### src/rtl/ibex_vector_store_unit.sv
// ibex_vector_store_unit: reads one 128b VRF group and writes 1/2/4 of its words to memory, one bus write per word
module ibex_vector_store_unit #(
  parameter int VLEN   = 32,
  parameter int NREGS  = 4,
  parameter int ADDR_W = 32
) (
  input  logic                  clk_i,
  input  logic                  rst_i,
  input  logic                  start_i,
  input  logic [4:0]            vs_addr_i,
  input  logic [2:0]            vlmul_i,
  input  logic [ADDR_W-1:0]     base_addr_i,
  output logic                  busy_o,
  output logic                  done_o,
  output logic                  err_o,
  output logic [4:0]            vrf_raddr_o,
  input  logic [VLEN*NREGS-1:0] vrf_rdata_i,
  output logic                  data_req_o,
  input  logic                  data_gnt_i,
  input  logic                  data_rvalid_i,
  input  logic                  data_err_i,
  output logic [ADDR_W-1:0]     data_addr_o,
  output logic                  data_we_o,
  output logic [3:0]            data_be_o,
  output logic [VLEN-1:0]       data_wdata_o
);
  typedef enum logic [2:0] {IDLE, READ, REQ, WAIT, DONE} state_t;
  state_t                 r_state, w_next;
  logic [4:0]             r_vs;
  logic [1:0]             r_lmul;
  logic [ADDR_W-1:0]      r_base;
  logic [VLEN*NREGS-1:0]  r_buf;
  logic [1:0]             r_idx;
  logic                   r_err;
  logic                   w_bad;
  logic [1:0]             w_word, w_last;
  assign w_bad  = vlmul_i > 3'd2 || base_addr_i[1:0] != 2'b00;
  // position of the current register inside the 4-word group buffer
  assign w_word = r_lmul == 2'd0 ? r_vs[1:0] : r_lmul == 2'd1 ? {r_vs[1], r_idx[0]} : r_idx;
  assign w_last = r_lmul == 2'd0 ? 2'd0 : r_lmul == 2'd1 ? 2'd1 : 2'd3;
  always_comb begin
    w_next = r_state;
    unique case (r_state)
      IDLE:    if (start_i) w_next = w_bad ? DONE : READ;
      READ:    w_next = REQ;
      REQ:     if (data_gnt_i) w_next = WAIT;
      WAIT:    if (data_rvalid_i) w_next = (data_err_i || r_idx == w_last) ? DONE : REQ;
      default: w_next = IDLE;
    endcase
  end
  always_ff @(posedge clk_i) begin
    if (rst_i) begin
      r_state <= IDLE;
      r_vs    <= '0;
      r_lmul  <= '0;
      r_base  <= '0;
      r_buf   <= '0;
      r_idx   <= '0;
      r_err   <= 1'b0;
    end else begin
      r_state <= w_next;
      if (r_state == IDLE && start_i) begin
        r_vs   <= vs_addr_i;
        r_lmul <= vlmul_i[1:0];
        r_base <= base_addr_i;
        r_idx  <= '0;
        r_err  <= w_bad;
      end
      if (r_state == READ) r_buf <= vrf_rdata_i;
      if (r_state == WAIT && data_rvalid_i) begin
        r_err <= r_err | data_err_i;
        r_idx <= r_idx + 2'd1;
      end
    end
  end
  assign busy_o       = r_state inside {READ, REQ, WAIT};
  assign done_o       = r_state == DONE;
  assign err_o        = done_o & r_err;
  assign vrf_raddr_o  = r_state == READ ? {r_vs[4:2], 2'b00} : 5'd0;
  assign data_req_o   = r_state == REQ;
  assign data_we_o    = data_req_o;
  assign data_be_o    = {4{data_req_o}};
  assign data_addr_o  = data_req_o ? r_base + {{(ADDR_W-4){1'b0}}, r_idx, 2'b00} : '0;
  assign data_wdata_o = data_req_o ? r_buf[w_word*VLEN +: VLEN] : '0;
endmodule

### config.mk
export PLATFORM = ihp-sg13g2
export DESIGN_NAME = ibex_vector_store_unit
export DESIGN_NICKNAME = d
export VERILOG_FILES = /design/src/rtl/ibex_vector_store_unit.sv
export SDC_FILE = /design/constraint.sdc
export NUM_CORES = 1
export LEC_CHECK = 0
export ABC_AREA = 0
export BUFFER_PORTS_ARGS = -buffer_cell sg13g2_buf_1
export CAP_MARGIN = 25
export CORE_UTILIZATION = 40
export CTS_BUF_LIST = sg13g2_buf_16
export CTS_CLUSTER_DIAMETER = 30
export DETAILED_ROUTE_END_ITERATION = 8
export GPL_TIMING_DRIVEN = 0
export PLACE_DENSITY_LB_ADDON = 0.05
export RECOVER_POWER = 100
export SYNTH_ARGS = -nofsm -noshare
export SYNTH_HDL_FRONTEND = slang
export SYNTH_SLANG_ARGS = --single-unit
### constraint.sdc
create_clock -name clk_i -period 2.6 [get_ports clk_i]
set_clock_uncertainty 0.2 [all_clocks]
set_input_delay 0.13 -clock clk_i [delete_from_list [all_inputs] [get_ports clk_i]]
set_output_delay 0.13 -clock clk_i [all_outputs]
set_load 0.02 [all_outputs]
==> impl_results.md, run 1 <==
- Maximum clock rate: 421 MHz
- VDD IR max: 6.20 mV
- Port Buffer Count: 248
- Gr usage total: 11.1%
- Startpoint types: flip-flop
- Starting Density: 40.5%
- Yosys top cell area share: 51.7%
- Total iterations of the first detailed-routing run: 5
- Synthesized area: 16400 µm²
- Clk root buf: buf_16
- Most frequent cell after synthesis: nand2_1
- Total negative setup slack: 0 ns
- Tmin final: 2.37 ns
- Post-synthesis simple-gate area fraction: 23.1%
- DRC: 0
- Post-Layout Cell Count: 1732
- Setup Buffers After CTS: 0
- Final Max Tran Viols: 0
- Yosys warns: 1
- Inserted Clock Buffers: 49
- CP Max Fanout: 8
- Final Core Density: 61.9%
- Crit path kind: flip-flop to output pin
- Fraction of layout cells with a size suffix above 1: 3.70%
- Via count: 9043
- Mux cell area share after synthesis: 7.55%
- RSZ-0062 raised after global routing: false
- Final instance area: 25100 µm²
- Leading area contributor after synthesis: dfrbpq_1
- Post-synthesis sequential area ratio: 51.7%
- Crit path cell chain: buf_1, nand2b_1, nor2_1, buf_1, buf_1, buf_1, buf_1, buf_1, and2_1, buf_1
- RePlAce Congestion: 0.543
- First-pass GRT wire length: 69700 µm
- Synth top area cells: dfrbpq_1 (52%), nand2_1 (15%), a21oi_1 (9.7%)
- Max clock buf depth: 3
- Final hold viol count: 0
- Flops & latches, synth: 173
- HPWL Detailed: 36900 µm
- Largest net degree at the start of global routing: 17
- Main combinational cell family by area after synthesis: simple AND/OR/NAND/NOR gates
- Placed inst area: 20000 µm²
- CP max stage cell: buf_1
- Sink Count: 173
- Die Area: 56400 µm²
- Worst Path Required: 2.27 ns
- Critical Path Max Stage Delay: 0.27 ns
- DRT iter0 DRCs: 464
- I/O pins: 252
- Synth Flop Type: dfrbpq_1
- Tapcell Cnt: 0
- Pins over their fanout limit: 1
- Critical path endpoint category: output pin
- Failing checks: max-fanout violations
- H-Tree Depth: 5
- Grt total ovfl: 0
- Num rows: 53
- Slew HR: 82.3%
- Total power: 9.28 mW
- Worst setup slack after layout: 0.226 ns
- Final net count: 1895
- Place WS: 0.516 ns
- Core area: 40500 µm²
- DIE WIDTH: 237 µm
- Worst skew pair latency: 0.29 ns
- Vias/cell: 5.22
- Crit path max-delay family: buffers and inverters
- Post-synthesis compound-gate area fraction: 10.5%
- CP Buf/Inv Count: 7
- Yosys cell types: 34
- Vias in the first global route: 9602
- Commonest cells post-synth: nand2_1 (347), a21oi_1 (175), dfrbpq_1 (173)
- Antenna violations before repair: 0
- Synthesized area per cell: 16.4 µm²
- Slew @ Worst Pin: 0.444 ns
- DR WL/cell: 27.5 µm
- P_leak: 1130 nW
- Diode count: 0
- Synth-to-layout area growth: 52.9%
- Endpoints failing setup: 0
- Clk slew on worst S/H paths: 0.02 ns
- Most used cell, CP: buf_1
- Worst Hold Class: input port to flip-flop
- Cell count after placement: 1496
- Status: finished with violations
- XOR/XNOR Fraction of Synth Area: 2.57%
- Die height: 237 µm
- Worst endpoint data arrival time: 2.04 ns
- CTS tree: done
- Crit share post-route: 91.3%
- Max-cap violations: 0
- Pwr Density: 370 nW/µm²
- Post-route ant nets: 0
- Hold slack: 0.0357 ns
- CTS resizes: 0
- Final wirelength: 47600 µm
- Mapped Cells: 1002
==> kinds of logic (layout without fill, tap and decap cells) <==
family	after synthesis	count (layout)
DFF	173	173
AOI/OAI and AO/OA	188	188
and+or+nand+nor	482	482
muxes	33	33
buffers and inverters	95	652
xor gates and xnor gates	29	29
other	2	175
==> registers in the layout, summed over array words and instances, names as in the netlist <==
name,cells
r_base,32
r_buf,128
r_err,1
r_idx,2
r_lmul,2
r_state,3
r_vs,5
==> cells in the final DEF, fill, tap and decap left out, drive strengths merged, types with 8 or more instances in the layout <==
cell         count
xnor2            8
nand4           16
tiehi          173
nor2            34
a21oi          176
nand3           12
mux4            32
buf            462
nand2          347
dfrbpq         173
and2            49
dlygate4sd3    173
xor2            21
inv             17
==> path summary, 6_finish.rpt <==
| check | from | cells after the start | endpoint | slack [ns] |
|---|---|---|---|---|
| setup / recovery | r_state[2] | 10 | vrf_raddr_o[4] | 0.23 |
| hold / removal | rst_i | 4 | r_buf[19] | 0.04 |
| setup reg to reg | r_state[2] | 10 | r_buf[71] | 0.58 |
| hold reg to reg | r_vs[4] | 2 | r_vs[4] | 0.09 |
==> final cells by class <==
| type | instances | area (µm²) |
|---|---|---|
| clock inverters | 13 | 70.8 |
| inverters | 4 | 21.8 |
| repair buffers | 495 | 5160 |
| fillers | 2125 | 15400 |
| clock buffers | 49 | 2220 |
| multi-input cells | 732 | 7170 |
| plain buffers | 91 | 688 |
| flip-flops and latches | 173 | 8480 |
| tie cells | 175 | 1270 |
==> tightest hold or removal path, cell delays in order <==
cell and delay, ns:
buf_1 0.08, buf_1 0.12, buf_1 0.12, a21oi_1 0.04
==> power by group <==
part	switching [mW]	total, mW	internal [mW]
Combinational	0.734	1.35	0.615
Sequential	0.109	4.11	4.00
Clock	1.07	3.82	2.74
==> repair_timing <==
item,4_1_cts,5_1_grt
hold buffers,173,0
hold endpoints to repair,173,0
setup endpoints to repair,0,0
==> per-layer routing <==
metal,routed length (µm),vias to the layer above,track usage [%]
Metal4,933,0,0.0695
Metal5,0,-,0
Metal3,21600,121,18.1
Metal2,25100,4126,26.9
Metal1,-,4796,-
No activity file was read; power rests on OpenSTA's default activity.
==> inputs of run 2 (changes only) <==
--- a/config.mk
+++ b/config.mk
@@ -13,6 +13,7 @@
 export CTS_CLUSTER_DIAMETER = 30
 export DETAILED_ROUTE_END_ITERATION = 8
 export GPL_TIMING_DRIVEN = 0
+export HOLD_SLACK_MARGIN = 0.15
 export PLACE_DENSITY_LB_ADDON = 0.05
 export RECOVER_POWER = 100
 export SYNTH_ARGS = -nofsm -noshare
==> constraint.sdc (replaced) <==
create_clock -name clk_i -period 2.1 [get_ports clk_i]
set_clock_uncertainty 0.2 [all_clocks]
set_input_delay 0.105 -clock clk_i [delete_from_list [all_inputs] [get_ports clk_i]]
set_output_delay 0.105 -clock clk_i [all_outputs]
set_load 0.02 [all_outputs]
==> run 2 against run 1 <==
The run still ends with max-fanout violations unresolved; largest power group unchanged; final cell count up 13%; critical path depth is 1 lower; worst setup slack got worse by 0.11 ns.
==> impl_results.md, run 2 (synthesis results as in run 1) <==
- Status: finished with violations
- Failing checks: max-fanout violations
- Max-cap violations: 0 (unchanged)
- I/O pins: 252 (unchanged)
- Worst skew pair latency: 0.29 ns (about the same)
- Pwr Density: 413 nW/µm² (+12%)
- Num rows: 53 (unchanged)
- Clk root buf: buf_16
- Grt total ovfl: 0 (unchanged)
- Port Buffer Count: 248 (unchanged)
- Crit share post-route: 94.3%
- Die height: 237 µm (unchanged)
- P_leak: 973 nW (-14%)
- Core area: 40500 µm² (unchanged)
- Vias in the first global route: 10.2k (+6.7%)
- Tapcell Cnt: 0 (unchanged)
- Worst endpoint data arrival time: 1.68 ns (-0.36 ns)
- Slew HR: 87.4% (+5.1 points)
- DRT iter0 DRCs: 612 (+32%)
- Starting Density: 40.5% (unchanged)
- Crit path kind: flip-flop to output pin
- Worst Hold Class: flip-flop to flip-flop
- Vias/cell: 5.14 (-1.5%)
- RePlAce Congestion: 0.543 (unchanged)
- Startpoint types: flip-flop
- Commonest non-fill, non-tap cell in the layout: dlygate4sd3_1
- Most frequent cells in the layout: dlygate4sd3_1 (400), buf_1 (357), nand2_1 (347)
- CP Max Fanout: 8 (unchanged)
- Worst Path Required: 1.79 ns (-0.48 ns)
- Biggest regs: r_buf x128, r_base x32, r_vs x5
- H-Tree Depth: 5 (unchanged)
- Fraction of layout cells with a size suffix above 1: 6.31% (+2.6 points)
- Endpoints failing setup: 0 (unchanged)
- Inserted Clock Buffers: 49 (unchanged)
- Post-route ant nets: 0 (unchanged)
- HPWL Detailed: 36900 µm (unchanged)
- Antenna violations before repair: 0 (unchanged)
- Final Max Tran Viols: 0 (unchanged)
- VDD IR max: 8.82 mV (+42%)
- Final hold viol count: 0 (unchanged)
- DR WL/cell: 26.8 µm (-2.4%)
- DRC: 0 (unchanged)
- Largest Register: r_buf
- R2R Setup Slk: 0.13 ns (-0.45 ns)
- Max clock buf depth: 3 (unchanged)
- Tmin final: 1.98 ns
- Final wirelength: 52700 µm (+11%)
- Die Area: 56400 µm² (unchanged)
- Synth-to-layout area growth: 76.9%
- CP max stage cell: dfrbpq_1
- Sink Count: 173 (unchanged)
- Diode count: 0 (unchanged)
- Slew @ Worst Pin: 0.317 ns (-0.128 ns)
- Final Core Density: 71.6% (+9.7 points)
- Final net count: 2128 (+12%)
- Critical Path Max Stage Delay: 0.22 ns (-0.05 ns)
- Critical path endpoint category: output pin
- Total iterations of the first detailed-routing run: 4 (-1)
- Maximum clock rate: 505 MHz
- CTS tree: done
- Via count: 10.1k (+12%)
- First-pass GRT wire length: 75100 µm (+7.7%)
- Gr usage total: 11.9% (+0.80 points)
- Crit path cell chain: nand4_1, nor4_2, buf_2, buf_8, buf_2, nand4_1, xor2_1, nor2_2, buf_1
- DIE WIDTH: 237 µm (unchanged)
- Largest net degree at the start of global routing: 17 (unchanged)
- Total negative setup slack: 0 ns (unchanged)
- Max reg flops: 128 (unchanged)
- Pins over their fanout limit: 1 (unchanged)
- Clk slew on worst S/H paths: 0.02 ns (about the same)
-- run 2: cell types whose count changed in the layout (fill, tap and decap cells not counted), moves of 2 or more --
cell           change
buf_8              +2
buf_4              +6
nor2_1             -2
buf_1             -49
nor2_2             +2
buf_2             +47
dlygate4sd3_1    +227
-- run 2: area by class of cell --
cell class	instances	area, µm²
Buffer	91	729
Clock buffer	49	2220
Clock inverter	13	70.8
Fill cell	1870	11500
Inverter	4	21.8
Multi-Input combinational cell	732	7180
Sequential cell	173	8480
Tie cell	175	1270
Timing Repair Buffer	728	9030
-- run 2: per-layer routing --
layer / global-route usage, % / wire length (µm)
Metal2: 29.9 / 28400
Metal4: 0.201 / 1720
Metal3: 18.5 / 22600
Metal5: 0 / 10
-- run 2: final timing paths --
check | end | cells past startpoint | start
min reg2reg | r_buf[91] | 2 | r_buf[91]
max | data_addr_o[21] | 9 | r_base[14]
min | r_buf[91] | 2 | r_buf[91]
max reg2reg | r_base[31] | 9 | r_state[1]
-- run 2: what timing repair did --
| action | in CTS | in global routing |
|---|---|---|
| pin swaps | 2 | 5 |
| setup buffers | 4 | 3 |
| endpoints found under the setup margin | 46 | 94 |
| endpoints found under the hold margin | 173 | 78 |
| gates resized for setup | 15 | 35 |
| hold buffers | 313 | 87 |
-- run 2: where the power goes --
group	internal [mW]	switching [mW]
clock network	3.40	1.33
logic	1.18	0.984
registers	4.95	0.132
-- run 2: worst max-delay path, delay by kind of cell, from the launching register on --
family,cells,cell delay (ns)
DFF,1,0.22
xor gates and xnor gates,1,0.14
and+or+nand+nor,4,0.59
buffers and inverters,4,0.44
-- run 2: stage by stage --
| step | total power, mW | cells | instance area, µm² | hold WS (ns) | setup WS [ns] |
|---|---|---|---|---|---|
| finish | 12.0 | 1965 | 29000 | 0.113 | 0.119 |
| global route | 12.4 | 1965 | 29000 | 0.150 | -0.0160 |
| CTS | 11.8 | 1875 | 27500 | -0.191 | 0.00180 |
| detailed placement | 6.60 | 1496 | 20000 | 0.0754 | 0.0411 |
| global placement | 6.47 | 1423 | 19500 | 0.0712 | 0.273 |
| floorplan | 6.00 | 1175 | 17700 | 0.0108 | 0.611 |
